--- src/rtl/hlr_div_pkg.sv ---
// Shared types and constants for the sequential signed divider hlr_div_seq.
// Covers the FSM state enum, operand/result widths, saturation limits and magnitude helpers.
package hlr_div_pkg;

    typedef enum logic [1:0] {
        IDLE = 2'd0,
        CALC = 2'd1,
        FIX  = 2'd2,
        DONE = 2'd3
    } state_e;

    localparam int DVD_W       = 16;
    localparam int DVS_W       = 8;
    localparam int Q_W         = 8;
    localparam int EXACT_STEPS = 16;

    localparam logic [Q_W-1:0] Q_MAX = 8'h7F;
    localparam logic [Q_W-1:0] Q_MIN = 8'h80;

    // Unsigned magnitude; the most negative value maps to 2^(W-1), which still fits.
    function automatic logic [DVD_W-1:0] abs_dvd(input logic [DVD_W-1:0] v);
        return v[DVD_W-1] ? (~v + 16'd1) : v;
    endfunction

    function automatic logic [DVS_W-1:0] abs_dvs(input logic [DVS_W-1:0] v);
        return v[DVS_W-1] ? (~v + 8'd1) : v;
    endfunction

endpackage

--- src/rtl/hlr_div_seq_if.sv ---
// Operand/result bundle for hlr_div_seq: an input handshake and an output handshake.
interface hlr_div_seq_if;
    import hlr_div_pkg::*;

    // A transfer happens on a rising edge where valid and ready are both high;
    // once raised, valid and its payload hold until that edge.
    logic             in_valid;
    logic             in_ready;
    logic [DVD_W-1:0] dividend;
    logic [DVS_W-1:0] divisor;
    logic             out_valid;
    logic             out_ready;
    logic [Q_W-1:0]   quot;
    logic [Q_W-1:0]   rem;
    logic             ovf;
    logic             dz;

    modport master (
        output in_valid, dividend, divisor, out_ready,
        input  in_ready, out_valid, quot, rem, ovf, dz
    );

    modport slave (
        input  in_valid, dividend, divisor, out_ready,
        output in_ready, out_valid, quot, rem, ovf, dz
    );

endinterface

--- src/rtl/hlr_div_step.sv ---
// One restoring division iteration on magnitudes: shift in a dividend bit, trial-subtract.
module hlr_div_step
    import hlr_div_pkg::*;
(
    input  logic [DVS_W-1:0] prem_i,
    input  logic             bit_i,
    input  logic [DVS_W-1:0] dvs_i,
    output logic [DVS_W-1:0] prem_o,
    output logic             qbit_o
);

    logic [DVS_W:0] shifted;

    // The partial remainder stays below |divisor| <= 128, so 8 bits always hold it.
    assign shifted = {prem_i, bit_i};
    assign qbit_o  = (shifted >= {1'b0, dvs_i});
    assign prem_o  = qbit_o ? DVS_W'(shifted - {1'b0, dvs_i}) : shifted[DVS_W-1:0];

endmodule

--- src/rtl/hlr_div_seq.sv ---
// Sequential signed divider, 16b / 8b -> saturated 8b quotient and 8b remainder.
// Define HLR_DIV_APPROX_EN to skip the last APPROX_BITS quotient iterations (remainder forced to 0).
module hlr_div_seq
    import hlr_div_pkg::*;
#(
    parameter int unsigned APPROX_BITS = 2
) (
    input  logic           clk,
    input  logic           rst_n,
    hlr_div_seq_if.slave   bus,
    output state_e         state_o
);

`ifdef HLR_DIV_APPROX_EN
    localparam int unsigned SKIP = APPROX_BITS;
`else
    localparam int unsigned SKIP = 0;
`endif
    localparam int unsigned STEPS     = EXACT_STEPS - SKIP;
    localparam logic [3:0]  LAST_STEP = 4'(STEPS - 1);

    if (APPROX_BITS < 1 || APPROX_BITS > 8) begin : g_bad_approx_bits
        $error("hlr_div_seq: APPROX_BITS must be in 1..8");
    end

    state_e           state_q, state_d;
    logic [3:0]       cnt_q, cnt_d;
    logic [DVD_W-1:0] dvd_q, dvd_d;
    logic [DVS_W-1:0] dvs_q, dvs_d;
    logic             dvd_neg_q, dvd_neg_d;
    logic             dvs_neg_q, dvs_neg_d;
    logic             zero_q, zero_d;
    logic [DVS_W-1:0] prem_q, prem_d;
    logic [DVD_W-1:0] qmag_q, qmag_d;
    logic [Q_W-1:0]   quot_q, quot_d;
    logic [Q_W-1:0]   rem_q, rem_d;
    logic             ovf_q, ovf_d;
    logic             dz_q, dz_d;

    logic [DVS_W-1:0] step_prem;
    logic             step_qbit;
    logic             dvd_bit;
    logic [DVD_W-1:0] qfin;

    // The dividend magnitude is never shifted, so its low byte is still there for the divide-by-zero remainder.
    assign dvd_bit = dvd_q[4'd15 - cnt_q];
    assign qfin    = qmag_q << SKIP;

    hlr_div_step u_step (
        .prem_i (prem_q),
        .bit_i  (dvd_bit),
        .dvs_i  (dvs_q),
        .prem_o (step_prem),
        .qbit_o (step_qbit)
    );

    always_comb begin
        state_d   = state_q;
        cnt_d     = cnt_q;
        dvd_d     = dvd_q;
        dvs_d     = dvs_q;
        dvd_neg_d = dvd_neg_q;
        dvs_neg_d = dvs_neg_q;
        zero_d    = zero_q;
        prem_d    = prem_q;
        qmag_d    = qmag_q;
        quot_d    = quot_q;
        rem_d     = rem_q;
        ovf_d     = ovf_q;
        dz_d      = dz_q;
        unique case (state_q)
            IDLE: begin
                if (bus.in_valid) begin
                    dvd_d     = abs_dvd(bus.dividend);
                    dvs_d     = abs_dvs(bus.divisor);
                    dvd_neg_d = bus.dividend[DVD_W-1];
                    dvs_neg_d = bus.divisor[DVS_W-1];
                    zero_d    = (bus.divisor == '0);
                    cnt_d     = '0;
                    prem_d    = '0;
                    qmag_d    = '0;
                    state_d   = CALC;
                end
            end
            CALC: begin
                prem_d = step_prem;
                qmag_d = {qmag_q[DVD_W-2:0], step_qbit};
                cnt_d  = cnt_q + 4'd1;
                if (cnt_q == LAST_STEP) state_d = FIX;
            end
            FIX: begin
                ovf_d = 1'b0;
                dz_d  = zero_q;
                if (zero_q) begin
                    quot_d = dvd_neg_q ? Q_MIN : Q_MAX;
                    rem_d  = dvd_neg_q ? (~dvd_q[7:0] + 8'd1) : dvd_q[7:0];
                    ovf_d  = 1'b1;
                end else begin
                    if (dvd_neg_q ^ dvs_neg_q) begin
                        // -128 is representable, so only magnitudes above 128 saturate.
                        if (qfin > 16'd128) begin
                            quot_d = Q_MIN;
                            ovf_d  = 1'b1;
                        end else begin
                            quot_d = ~qfin[Q_W-1:0] + 8'd1;
                        end
                    end else if (qfin > 16'd127) begin
                        quot_d = Q_MAX;
                        ovf_d  = 1'b1;
                    end else begin
                        quot_d = qfin[Q_W-1:0];
                    end
`ifdef HLR_DIV_APPROX_EN
                    rem_d = '0;
`else
                    rem_d = dvd_neg_q ? (~prem_q + 8'd1) : prem_q;
`endif
                end
                state_d = DONE;
            end
            DONE: begin
                if (bus.out_ready) state_d = IDLE;
            end
            default: state_d = IDLE;
        endcase
    end

    always_ff @(posedge clk or negedge rst_n) begin
        if (!rst_n) begin
            state_q   <= IDLE;
            cnt_q     <= '0;
            dvd_q     <= '0;
            dvs_q     <= '0;
            dvd_neg_q <= 1'b0;
            dvs_neg_q <= 1'b0;
            zero_q    <= 1'b0;
            prem_q    <= '0;
            qmag_q    <= '0;
            quot_q    <= '0;
            rem_q     <= '0;
            ovf_q     <= 1'b0;
            dz_q      <= 1'b0;
        end else begin
            state_q   <= state_d;
            cnt_q     <= cnt_d;
            dvd_q     <= dvd_d;
            dvs_q     <= dvs_d;
            dvd_neg_q <= dvd_neg_d;
            dvs_neg_q <= dvs_neg_d;
            zero_q    <= zero_d;
            prem_q    <= prem_d;
            qmag_q    <= qmag_d;
            quot_q    <= quot_d;
            rem_q     <= rem_d;
            ovf_q     <= ovf_d;
            dz_q      <= dz_d;
        end
    end

    assign bus.in_ready  = (state_q == IDLE);
    assign bus.out_valid = (state_q == DONE);
    assign bus.quot      = quot_q;
    assign bus.rem       = rem_q;
    assign bus.ovf       = ovf_q;
    assign bus.dz        = dz_q;
    assign state_o       = state_q;

endmodule

--- src/flat_wrapper.sv ---
// flat-port wrapper written by rule: the top's interface ports become plain ports
module hlr_div_seq_flat import hlr_div_pkg::*;
#(
    parameter int unsigned APPROX_BITS = 2
)
  (clk, rst_n, state_o, bus_in_valid, bus_dividend, bus_divisor, bus_out_ready, bus_in_ready, bus_out_valid, bus_quot, bus_rem, bus_ovf, bus_dz);
  hlr_div_seq_if bus_i ();
  input  logic clk;
  input  logic rst_n;
  output state_e state_o;
  input wire logic [$bits(bus_i.in_valid)-1:0] bus_in_valid;
  input wire logic [$bits(bus_i.dividend)-1:0] bus_dividend;
  input wire logic [$bits(bus_i.divisor)-1:0] bus_divisor;
  input wire logic [$bits(bus_i.out_ready)-1:0] bus_out_ready;
  output wire logic [$bits(bus_i.in_ready)-1:0] bus_in_ready;
  output wire logic [$bits(bus_i.out_valid)-1:0] bus_out_valid;
  output wire logic [$bits(bus_i.quot)-1:0] bus_quot;
  output wire logic [$bits(bus_i.rem)-1:0] bus_rem;
  output wire logic [$bits(bus_i.ovf)-1:0] bus_ovf;
  output wire logic [$bits(bus_i.dz)-1:0] bus_dz;
  assign bus_i.in_valid = bus_in_valid;
  assign bus_i.dividend = bus_dividend;
  assign bus_i.divisor = bus_divisor;
  assign bus_i.out_ready = bus_out_ready;
  assign bus_in_ready = bus_i.in_ready;
  assign bus_out_valid = bus_i.out_valid;
  assign bus_quot = bus_i.quot;
  assign bus_rem = bus_i.rem;
  assign bus_ovf = bus_i.ovf;
  assign bus_dz = bus_i.dz;
  hlr_div_seq #(.APPROX_BITS(APPROX_BITS)) u_core (.clk(clk), .rst_n(rst_n), .bus(bus_i), .state_o(state_o));
endmodule
--- config.mk ---
export PLATFORM = ihp-sg13g2
export DESIGN_NAME = hlr_div_seq_flat
export DESIGN_NICKNAME = d
export VERILOG_FILES = /design/src/rtl/hlr_div_pkg.sv /design/src/rtl/hlr_div_seq_if.sv /design/src/rtl/hlr_div_step.sv /design/src/rtl/hlr_div_seq.sv /design/src/flat_wrapper.sv
export SDC_FILE = /design/constraint.sdc
export NUM_CORES = 1
export LEC_CHECK = 0
export ABC_AREA = 1
export BUFFER_PORTS_ARGS = -buffer_cell sg13g2_buf_2
export CORE_ASPECT_RATIO = 1.1
export CORE_MARGIN = 35
export CORE_UTILIZATION = 40
export CTS_CLUSTER_SIZE = 6
export DETAILED_ROUTE_END_ITERATION = 8
export PLACE_DENSITY = 0.66
export SLEW_MARGIN = 20
export SYNTH_ARGS = -nofsm -noshare
export SYNTH_HDL_FRONTEND = slang
export SYNTH_SLANG_ARGS = --single-unit
--- constraint.sdc ---
create_clock -name clk -period 1.55 [get_ports clk]
set_clock_uncertainty 0.2 [all_clocks]
set_input_delay 0.155 -clock clk [delete_from_list [all_inputs] [get_ports clk]]
set_output_delay 0.155 -clock clk [all_outputs]
set_load 0.01 [all_outputs]
==> impl_results.md, run 1 <==
- Synthesized area: 0.00799 mm^2
- # fillers: between 1k and 1.5k
- Initial antenna violation count: 0
- Crit Path Category: reg2reg
- H-Tree Level Count: 4
- Max_cap viols: 0
- CP startpoint kind: register
- Place WS: -242 ps
- Well-Tap Cells: 0
- First-pass GRT wire length: 27500 um
- Placeable Area: about 0.019 mm^2
- Die Ht: about 220 um
- Critical path capture point type: register
- Cell taking the most area after synthesis: dfrbpq_1
- Cells on worst reg2reg path: 20
- CP max stage cell: dfrbpq_2
- Number of antenna diodes: 0
- Final Cycle Share: 1.14
- Final core utilization: 0.557
- Top FF cell, synth: dfrbpq_1
- Most used cell, CP: nand2_2
- WP buf/inv: 3
- Failing checks: fanout limit, setup timing
- Worst R2R End: u_core.prem_q[0]$_DFFE_PN0P_
- Synth Net Count: about 600
- DRC: 0
- Worst path depth: 20
- Yosys reg bits: 75
- CP top delay family: simple AND/OR/NAND/NOR gates
- Number of global-route vias before repair: 4353
- Critical path's largest stage delay: 220 ps
- CTS root buffer: buf_8
- Gr ovfl total: 0
- Post-DR vias/cell: 5.57
- # setup viols final: 9
- Clock Path Buffers: 2
- Worst Tran Pin Value: between 200 and 250 ps
- Setup ws final: -211 ps
- Cell row count: 38
- Critical path required time: about 1500 ps
- RSZ-0062 raised after global routing: true
- Crit Path Max Fanout: 8
- Final GP Congestion: ~0.52
- Critical path endpoint: u_core.prem_q[0]$_DFFE_PN0P_
- TNS Setup: -1700 ps
- Global Route Usage Sum: 0.0524
- Worst vdd ir: approximately 0.014 V
- Worst-Skew Late Latency: 300 ps
- Port bufs: slightly below 50
- Largest net degree at the start of global routing: 17
- Initial core utilization: 0.414
- Total design power: ~10 mW
- Hold/Removal Path Class: in2reg
- Fmax: around 570 MHz
- Hpwl dp: about 13000 um
- Net count, final: ~800
- Multi-input logic area: 0.00380 mm^2
- Worst Hold Slack: between 20 and 25 ps
- Setup slack, reg-to-reg: -210 ps
- Unique masters post-synth: 28
- Post-Syn Instances: between 500 and 600
- Final hold violations: 0
- Top cells by area, synth: dfrbpq_1 46%, nand2_1 8.4%, o21ai_1 8.0%, a21oi_1 6.9%, nor2_1 4.5%
- DRT Pass-1 Iters: 4
- Finished Layout Cells: between 700 and 800
- Layout area overhead: 34.8%
- Final Max Slew Viols: 0
- Yosys warning total: 1
- Total die area: roughly 0.045 mm^2
- Placed cells: ~700
- Final ANT Viol Nets: 0
- Share of post-route cells with drive strength above 1: 0.179
- RR Startpoint: u_core.cnt_q[2]$_DFFE_PN0P_
- Post-placement cell area: 0.00911 mm^2
- Ports: 50
- Syn_area_per_cell: about 14 um^2
- Avg WL per Cell: roughly 23 um
- Post-synth top area share: 0.460
- Reg clk slew, reported paths: roughly 30 ps
- LEAKAGE: 610 nW
- Power Density: ~920 mW/mm^2
- Outcome: finished with violations
- Number of buffers created by CTS: 17
- 1st-iter DRT viols: 228
- CTS tree: done
- Sequential area share after synthesis: 0.460
- FF/Latch Area: around 0.0037 mm^2
- Post-route design area: around 0.011 mm^2
- Crit path arrival time: ~1700 ps
- Relative slew margins: 0.905
- Crit. Startpoint: u_core.cnt_q[2]$_DFFE_PN0P_
- Clk sink count: 75
- Crit path cell chain: inv_4, buf_2, nand2_1, nand3_1, nand2_1, nor2b_2, nand2_2, nand3_1, nand2_2, nand3_1, nand3_1, nand2_2, nand2_2, nand2_2, nand2_2, nand2_2, buf_8, nand3_1, nand3_1, nand2_1
- Final WL: between 15000 and 20000 um
- Chip width: ~200 um
- Routed vias: 4355
- Pins over their fanout limit: 1
- Tmin final: approximately 1800 ps
==> final cells by class <==
class | count | area share
clock buffer | 27 | 0.0764
clock inverter | 5 | 0.00253
inverter | 69 | 0.0381
multi-input combinational | 402 | 0.353
sequential | 75 | 0.342
timing repair buffer | 204 | 0.188
==> cells by family after synthesis <==
group                  share of synthesized area
flip-flops                                 0.460
AND/OR/NAND/NOR                            0.226
AO/OA/AOI/OAI                              0.180
XOR/XNOR                                  0.0527
buffers and inverters                     0.0763
multiplexers                             0.00454
==> registers in the layout (all words and copies together), names as in the netlist, 2 cells and up <==
register,flops
u_core.prem_q,8
u_core.bus.rem,8
u_core.cnt_q,4
u_core.state_o,2
u_core.bus.quot,8
u_core.dvd_q,16
u_core.qfin,16
u_core.dvs_q,8
==> worst min path at each step <==
| stage | start | to | slack, ps | depth (start not counted) |
|---|---|---|---|---|
| after floorplan | rst_n | u_core.bus.dz$_DFFE_PN0P_ | 50 | 0 |
| after global placement | u_core.qfin[9]$_DFFE_PN0P_ | u_core.qfin[10]$_DFFE_PN0P_ | 80 | 2 |
| final | bus_dividend[0] | u_core.dvd_q[1]$_DFFE_PN0P_ | 20 | 5 |
| after global routing | bus_dividend[5] | u_core.dvd_q[5]$_DFFE_PN0P_ | 40 | 3 |
| after CTS | bus_dividend[1] | u_core.dvd_q[1]$_DFFE_PN0P_ | 10 | 6 |
| after detailed placement | u_core.bus.quot[6]$_DFFE_PN0P_ | u_core.bus.quot[6]$_DFFE_PN0P_ | 80 | 2 |
==> placed cells by master, fill, tap and decap left out, types with 5 or more instances in the layout <==
cell           count
nand2_1           82
inv_1             63
xnor2_1           19
nand3_1           23
dlygate4sd3_1     29
nor2_2            10
a22oi_1            8
nand3b_1           5
nand2_2           22
nor2_1            47
xor2_1            10
a21oi_2            8
buf_1            123
a21oi_1           58
inv_2              7
dfrbpq_1          72
buf_16            17
buf_8              9
nor3_1             6
a21o_1             6
buf_2             51
o21ai_1           70
nand2b_1           9
==> Yosys cell counts, drive strengths merged, types with 5 or more instances <==
library cell and number:
a22oi 8, buf 22, xor2 10, inv 69, nand3b 5, o21ai 70
nor2 57, dfrbpq 75, nand2b 12, nor3 9, nand2 104, a21oi 66
nand3 23, a21o 6, xnor2 19, nor2b 5
==> metal layers <==
| layer | share of wire | GRT usage | up-vias | wire length (um) |
|---|---|---|---|---|
| Metal5 | 0.0019 | 0 | - | 33 |
| Metal4 | 0.040 | 0.000385 | 4 | 712 |
| Metal3 | 0.43 | 0.0834 | 96 | 7660 |
| Metal2 | 0.52 | 0.131 | 1920 | 9230 |
| Metal1 | - | - | 2335 | - |
==> where the power goes <==
part	total (mW)	switching, mW	internal, mW
sequential	3.93	0.315	3.62
combinational	3.70	2.12	1.58
clock	2.31	0.682	1.62
==> worst reg2reg max path, delay by kind of cell (launching register included) <==
| family | cells | stage delay [ps] |
|---|---|---|
| flip-flops | 1 | 220 |
| AND/OR/NAND/NOR | 17 | 990 |
| buffers and inverters | 3 | 240 |
==> what timing repair did <==
| action | in CTS | in global routing |
|---|---|---|
| endpoints found under the hold margin | 32 | 0 |
| pin swaps | 2 | 14 |
| endpoints found under the setup margin | 9 | 23 |
| gates resized for setup | 6 | 28 |
| setup buffers | 7 | 14 |
| hold buffers | 31 | 0 |
Power figures use the tool's default switching activity.
==> inputs of run 2 (changes only) <==
--- a/config.mk
+++ b/config.mk
@@ -5,11 +5,12 @@
 export SDC_FILE = /design/constraint.sdc
 export NUM_CORES = 1
 export LEC_CHECK = 0
-export ABC_AREA = 1
+export ABC_AREA = 0
 export BUFFER_PORTS_ARGS = -buffer_cell sg13g2_buf_2
 export CORE_ASPECT_RATIO = 1.1
 export CORE_MARGIN = 35
 export CORE_UTILIZATION = 40
+export CTS_BUF_LIST = sg13g2_buf_4
 export CTS_CLUSTER_SIZE = 6
 export DETAILED_ROUTE_END_ITERATION = 8
 export PLACE_DENSITY = 0.66
==> run 2 against run 1 <==
Effect of this change: the run still ends with fanout limit, setup timing unresolved; routed wire length is essentially flat; sequential share of layout area grew 0.88 points; synthesized cell count is 0.18% lower; total power down 4.5%; maximum frequency fell by 17%; clock-buffer cell count fell by 10; cell count shrank 1.7%; combinational power is 19% higher; synthesized area rose by 6.7%; largest power group is now combinational logic; highest routed layer is now Metal4.
==> impl_results.md, run 2 <==
- Final GP Congestion: 0.518
- Avg WL per Cell: 22.9 um
- Die Ht: about 220 um
- Synthesized area: around 0.0085 mm^2
- Number of global-route vias before repair: ~4.5k
- Critical path capture point type: register
- Worst vdd ir: 0.0176 V
- Final Cycle Share: 1.37
- Synth Net Count: around 600
- FF/Latch Area: about 0.0037 mm^2
- Chip width: 209 um
- Largest net degree at the start of global routing: 17
- Routed vias: between 4k and 5k
- Total die area: 0.0466 mm^2
- Clk sink count: 75
- Metal2 GRT Util: 0.127
- Fmax: approximately 470 MHz
- HP Start: bus_dividend[4]
- Final hold violations: 0
- Busiest layer in global routing: Metal2
- P_sw: 3.19 mW
- Critical path required time: ~1500 ps
- Crit path arrival time: ~2100 ps
- Initial core utilization: 0.417
- Number of antenna diodes: 0
- Total design power: ~9.5 mW
- Clock power share: 0.090
- Max_cap viols: 0
- Hpwl dp: 13900 um
- Relative slew margins: 0.853
- Syn_area_per_cell: about 15 um^2
- Tmin final: 2130 ps
- Hold/Removal Path Class: in2reg
- Worst R2R End: u_core.prem_q[4]$_DFFE_PN0P_
- Commonest non-fill, non-tap cells in the layout: 131 x buf_1, 84 x o21ai_1, 74 x nand2_1, 71 x dfrbpq_1, 62 x buf_2
- GR Layer Usage Metal3: 0.0771
- Multi-input logic area: about 0.0043 mm^2
- DRT Pass-1 Iters: 4
- Place WS: -550 ps
- Final core utilization: 0.513
- Pins over their fanout limit: 1
- Comb pwr share: 0.464
- Port bufs: 49
- Yosys warning total: 1
- Cells on worst reg2reg path: 12
- RR Startpoint: u_core.cnt_q[2]$_DFFE_PN0P_
- Finished Layout Cells: roughly 770
- Post-route design area: 0.0105 mm^2
- Final WL: approximately 18000 um
- Cell row count: 39
- Post-synth top cells: 84 x o21ai_1, 76 x nand2_1, 75 x dfrbpq_1
- Cell taking the most area after synthesis: dfrbpq_1
- Int Power: roughly 6.3 mW
- RSZ-0062 raised after global routing: true
- Global Route Usage Sum: 0.0495
- Setup ws final: -579 ps
- Commonest non-fill, non-tap cell in the layout: buf_1
- Failing checks: fanout limit, setup timing
- Placeable Area: between 0.02 and 0.025 mm^2
- CTS root buffer: buf_4
- Yosys reg bits: 75
- LEAKAGE: 672 nW
- Clock Path Buffers: 2
- Top FF cell, synth: dfrbpq_1
- Ports: 50
- Well-Tap Cells: 0
- H-Tree Level Count: 4
- Layout area overhead: 23.2%
- Post-synth top area share: 0.431
- # setup viols final: 10
- Outcome: finished with violations
- Worst-Skew Late Latency: 280 ps
- Worst Hold Slack: 21.1 ps
- CTS tree: done
- WHS Endpoint: u_core.dvd_q[5]$_DFFE_PN0P_
- DRC: 0
- Hold Path Stages: 4
- Crit Path Max Fanout: 4
- Top cells by area, synth: dfrbpq_1 43%, o21ai_1 8.9%, nand2_1 6.5%, xnor2_1 4.3%, a22oi_1 3.6%
- Final ANT Viol Nets: 0
- 1st-iter DRT viols: about 210
- Initial antenna violation count: 0
- Crit Path Category: reg2reg
- Reg clk slew, reported paths: about 40 ps
- CP startpoint kind: register
- Share of power burned in registers: 0.446
- Switching Share: 0.336
- Gr ovfl total: 0
- Top-count cell post-synth: o21ai_1
- Metal4 Use GR: 0
- Setup slack, reg-to-reg: -580 ps
- Post-DR vias/cell: between 5 and 6
- Final Max Slew Viols: 0
- Unique masters post-synth: 35
- # fillers: between 1k and 1.5k
- Worst Tran Pin Value: approximately 370 ps
- Placed cells: about 700
- Share of post-route cells with drive strength above 1: 0.156
- Net count, final: between 700 and 800
- Sequential area share after synthesis: 0.431
- TNS Setup: -4910 ps
- Post-placement cell area: approximately 0.0095 mm^2
- Power Density: just over 900 mW/mm^2
- Number of buffers created by CTS: 17
- Post-Syn Instances: approximately 570
- First-pass GRT wire length: 27400 um
==> run 2: cell count changes in the layout (fill, tap and decap cells not counted), sizes merged, moves of 8 or more <==
cell,previous run,this run
nor3,9,18
o21ai,70,84
buf,201,215
a22oi,8,28
nand3,23,9
xor2,10,18
nor2,57,35
a21oi,66,22
nand2,104,76
inv,74,45
==> run 2: worst max-delay path: stages (launching register included) <==
cell	delay [ps]
dfrbpq_2	240
buf_8	100
mux4_1	210
mux2_2	160
inv_4	30
a221oi_1	90
or4_2	280
a221oi_1	190
nor4_2	80
buf_1	100
o21ai_1	110
xor2_1	140
o21ai_1	80
==> run 2: how the worst max path moves through the flow <==
| stage | start | cells past startpoint | endpoint | slack [ps] |
|---|---|---|---|---|
| 4_1_cts | u_core.cnt_q[2]$_DFFE_PN0P_ | 10 | u_core.prem_q[4]$_DFFE_PN0P_ | -550 |
| 5_1_grt | u_core.cnt_q[2]$_DFFE_PN0P_ | 11 | u_core.prem_q[2]$_DFFE_PN0P_ | -660 |
| 6_report | u_core.cnt_q[2]$_DFFE_PN0P_ | 12 | u_core.prem_q[4]$_DFFE_PN0P_ | -580 |
| 2_1_floorplan | u_core.cnt_q[2]$_DFFE_PN0P_ | 11 | u_core.prem_q[0]$_DFFE_PN0P_ | -420 |
| 3_3_place_gp | u_core.cnt_q[2]$_DFFE_PN0P_ | 10 | u_core.prem_q[0]$_DFFE_PN0P_ | -480 |
| 3_5_place_dp | u_core.cnt_q[2]$_DFFE_PN0P_ | 10 | u_core.prem_q[2]$_DFFE_PN0P_ | -550 |
==> run 2: cell families after synthesis <==
kind of cell,Yosys count,synth area share
buffers and inverters,85,0.0831
AO/OA/AOI/OAI,150,0.174
multiplexers,13,0.0375
XOR/XNOR,43,0.0733
flip-flops,75,0.431
AND/OR/NAND/NOR,201,0.201
==> run 2: power groups by stage <==
stage | logic [mW] | clock network, mW | registers, mW
after detailed placement | 4.06 | 0 | 4.27
after floorplan | 3.08 | 0 | 4.12
after global routing | 4.87 | 0.955 | 4.32
final | 4.40 | 0.856 | 4.24
after CTS | 4.13 | 0.882 | 4.24
after global placement | 3.93 | 0 | 4.25
==> run 2: timing repair <==
item                       in CTS  in global routing
hold buffers                   27                  0
setup endpoints to repair      12                 20
hold endpoints to repair       31                  0
pin swaps                      11                 19
setup buffers                   3                 14
gates resized for setup         2                 26
==> run 2: layout make-up <==
| class | count | share of cell area |
|---|---|---|
| clock buffers | 17 | 0.0235 |
| clock inverters | 5 | 0.00259 |
| inverters | 40 | 0.0214 |
| multi-input cells | 407 | 0.405 |
| flip-flops and latches | 75 | 0.351 |
| repair buffers | 225 | 0.197 |
==> run 2: routing by layer <==
metal   wire (um)  share of wire  vias to the layer above
Metal3       7590           0.43                      114
Metal2       9330           0.53                     2008
Metal4        722          0.041                        0
Metal5          0              0                        -
Metal1          -              -                     2385
==> inputs of run 3 (changes only) <==
--- a/config.mk
+++ b/config.mk
@@ -11,10 +11,10 @@
 export CORE_MARGIN = 35
 export CORE_UTILIZATION = 40
 export CTS_BUF_LIST = sg13g2_buf_4
-export CTS_CLUSTER_SIZE = 6
 export DETAILED_ROUTE_END_ITERATION = 8
 export PLACE_DENSITY = 0.66
 export SLEW_MARGIN = 20
 export SYNTH_ARGS = -nofsm -noshare
 export SYNTH_HDL_FRONTEND = slang
+export SYNTH_HIERARCHICAL = 1
 export SYNTH_SLANG_ARGS = --single-unit
==> run 3 against run 2 <==
Effect of this change: utilization down 1.2 points; critical path type unchanged; the flow still finishes with violations (fanout limit, setup timing); sequential power up 3%; first-iteration DRC count up 16%; critical endpoint is now u_core/prem_q[1]$_DFFE_PN0P_; routed wire length down 1.7%; die area down 1.7%; highest routed layer unchanged; cell count down 6.0%.
==> impl_results.md, run 3 <==
- Outcome: finished with violations
- Failing checks: fanout limit, setup timing
- Commonest non-fill, non-tap cells in the layout: 98 x buf_1, 72 x dfrbpq_1, 63 x buf_2, 62 x o21ai_1, 61 x inv_1
- Net count, final: 748
- Hpwl dp: about 13000 um
- Number of global-route vias before repair: 4299
- Synth Net Count: between 500 and 600
- DR WL Metal4: 555 um
- Syn_area_per_cell: 15.3 um^2
- Final GP Congestion: between 0.5 and 0.6
- Post-DR vias/cell: 6.05
- Sequential area share after synthesis: 0.443
- # setup viols final: 9
- Critical path capture point type: register
- Crit Path Max Fanout: 7
- CTS tree: done
- Final hold violations: 0
- Cell row count: 39
- RSZ-0062 raised after global routing: true
- Clk sink count: between 70 and 80
- Yosys warning total: 5
- First-pass GRT wire length: around 27000 um
- Synthesized area: approximately 0.0083 mm^2
- Post-Syn Instances: around 540
- Tmin final: approximately 2400 ps
- Final Cycle Share: 1.52
- Top-count cell post-synth: dfrbpq_1
- Number of buffers created by CTS: 17
- Global Route Usage Sum: 0.0504
- Post-synth top cells: 75 x dfrbpq_1, 62 x o21ai_1, 56 x inv_1
- Yosys reg bits: 75
- 1st-iter DRT viols: approximately 240
- Worst vdd ir: 0.0117 V
- Power Density: around 950 mW/mm^2
- Layout area overhead: 22.3%
- Wire length on Metal2: 9030 um
- Pins over their fanout limit: 1
- Total die area: 0.0458 mm^2
- Commonest non-fill, non-tap cell in the layout: buf_1
- Reg clk slew, reported paths: 40 ps
- Routed vias: ~4.4k
- LEAKAGE: between 600 and 700 nW
- Clock Path Buffers: 2
- Critical path required time: between 1500 and 2000 ps
- CP startpoint kind: register
- Worst Hold Slack: roughly 86 ps
- Placeable Area: between 0.02 and 0.025 mm^2
- Well-Tap Cells: 0
- Max_cap viols: 0
- Port bufs: 49
- Die Ht: roughly 220 um
- Initial core utilization: 0.410
- Crit path arrival time: 2330 ps
- Final WL: between 15000 and 20000 um
- DRT Pass-1 Iters: 4
- H-Tree Level Count: 4
- Chip width: 207 um
- Unique masters post-synth: 34
- Relative slew margins: 0.855
- Gr ovfl total: 0
- Share of post-route cells with drive strength above 1: 0.155
- Worst Tran Pin Value: 363 ps
- Fmax: about 420 MHz
- Hold/Removal Path Class: reg2reg
- Worst-Skew Late Latency: 290 ps
- Ports: 50
- Avg WL per Cell: about 24 um
- Largest net degree at the start of global routing: 17
- DRC: 0
- Top cells by area, synth: dfrbpq_1 44%, o21ai_1 6.8%, a22oi_1 4.8%, nand2_1 4.6%, xnor2_1 4.5%
- Placed cells: around 660
- Final Max Slew Viols: 0
- Top FF cell, synth: dfrbpq_1
- Number of antenna diodes: 0
- Cell taking the most area after synthesis: dfrbpq_1
- Initial antenna violation count: 0
- Finished Layout Cells: slightly above 700
- CTS root buffer: buf_4
- Setup ws final: -806 ps
- DR WL Metal3: around 7800 um
- Post-synth top area share: 0.443
- Crit Path Category: reg2reg
- Final ANT Viol Nets: 0
[run 3: cell count changes after synthesis, sizes merged, moves of 3 or more]
cell / change
a221oi: +3
o21ai: -22
buf: -8
nor4: +4
nand2: -21
nand3: -4
inv: +16
nor3: +7
mux2: +3
a22oi: +9
nor2: -13
or3: -4
nand3b: +4
[run 3: where the power goes]
| part | internal [mW] | switching [mW] |
|---|---|---|
| Sequential | 3.89 | 0.473 |
| Combinational | 2.10 | 2.36 |
| Clock | 0.409 | 0.447 |
| Total | 6.40 | 3.28 |
[run 3: metal layers]
layer,up-vias,share of wire,global-route usage
Metal1,2274,-,-
Metal5,-,0,0
Metal4,0,0.032,0
Metal3,123,0.45,0.0808
Metal2,1974,0.52,0.125
[run 3: cell families after synthesis]
| kind of cell | after synthesis | synth area share |
|---|---|---|
| AO/OA/AOI/OAI | 140 | 0.172 |
| buffers and inverters | 93 | 0.0768 |
| flip-flops | 75 | 0.443 |
| multiplexers | 14 | 0.0354 |
| XOR/XNOR | 45 | 0.0787 |
| AND/OR/NAND/NOR | 177 | 0.194 |
[run 3: area by class of cell]
type                    instances  area, um^2
inverters                      56         305
clock inverters                 5        27.2
repair buffers                194        1830
multi-input cells             376        4060
fillers                      1191       10100
clock buffers                  17         247
flip-flops and latches         75        3680
[run 3: worst max-delay path, stage by stage, from the launching register on]
cell	delay (ps)
dfrbpq_2	220
buf_2	90
nand2b_1	90
a21oi_2	90
nor3_2	50
or2_1	100
a221oi_1	200
buf_2	140
nor2b_2	30
a221oi_1	160
or4_2	160
a21oi_2	70
nor4_2	180
buf_2	160
nand2_2	60
xnor2_1	100
a22oi_1	100
inv_1	40
[run 3: path summary, 6_finish.rpt]
check | slack (ps) | to | cells past startpoint | start
hold / removal | 90 | u_core/bus.rem[2]$_DFFE_PN0P_ | 2 | u_core/bus.rem[2]$_DFFE_PN0P_
setup / recovery | -810 | u_core/prem_q[1]$_DFFE_PN0P_ | 17 | u_core/cnt_q[2]$_DFFE_PN0P_
min in group asynchronous | 260 | u_core/prem_q[2]$_DFFE_PN0P_ | 2 | rst_n
setup reg to reg | -810 | u_core/prem_q[1]$_DFFE_PN0P_ | 17 | u_core/cnt_q[2]$_DFFE_PN0P_
max in group asynchronous | 440 | u_core/qfin[8]$_DFFE_PN0P_ | 4 | rst_n
hold reg to reg | 90 | u_core/bus.rem[2]$_DFFE_PN0P_ | 2 | u_core/bus.rem[2]$_DFFE_PN0P_
[run 3: timing repair]
item	in CTS	in global routing
pin swaps	8	16
endpoints found under the setup margin	9	10
setup buffers	10	4
gates resized for setup	12	14
hold buffers	31	0
hold endpoints to repair	30	0
[run 3: stage by stage]
step / area, um^2 / power, mW / setup TNS [ps] / util / setup slack (ps)
2_1_floorplan: 8330 / 7.23 / -5530 / - / -681
3_3_place_gp: 9180 / 8.33 / -6170 / 0.454 / -716
3_5_place_dp: 9180 / 8.50 / -7380 / 0.454 / -848
4_1_cts: 10100 / 9.57 / -6240 / 0.498 / -716
5_1_grt: 10100 / 10.4 / -8100 / 0.501 / -943
6_report: 10100 / 9.67 / -6870 / 0.501 / -806
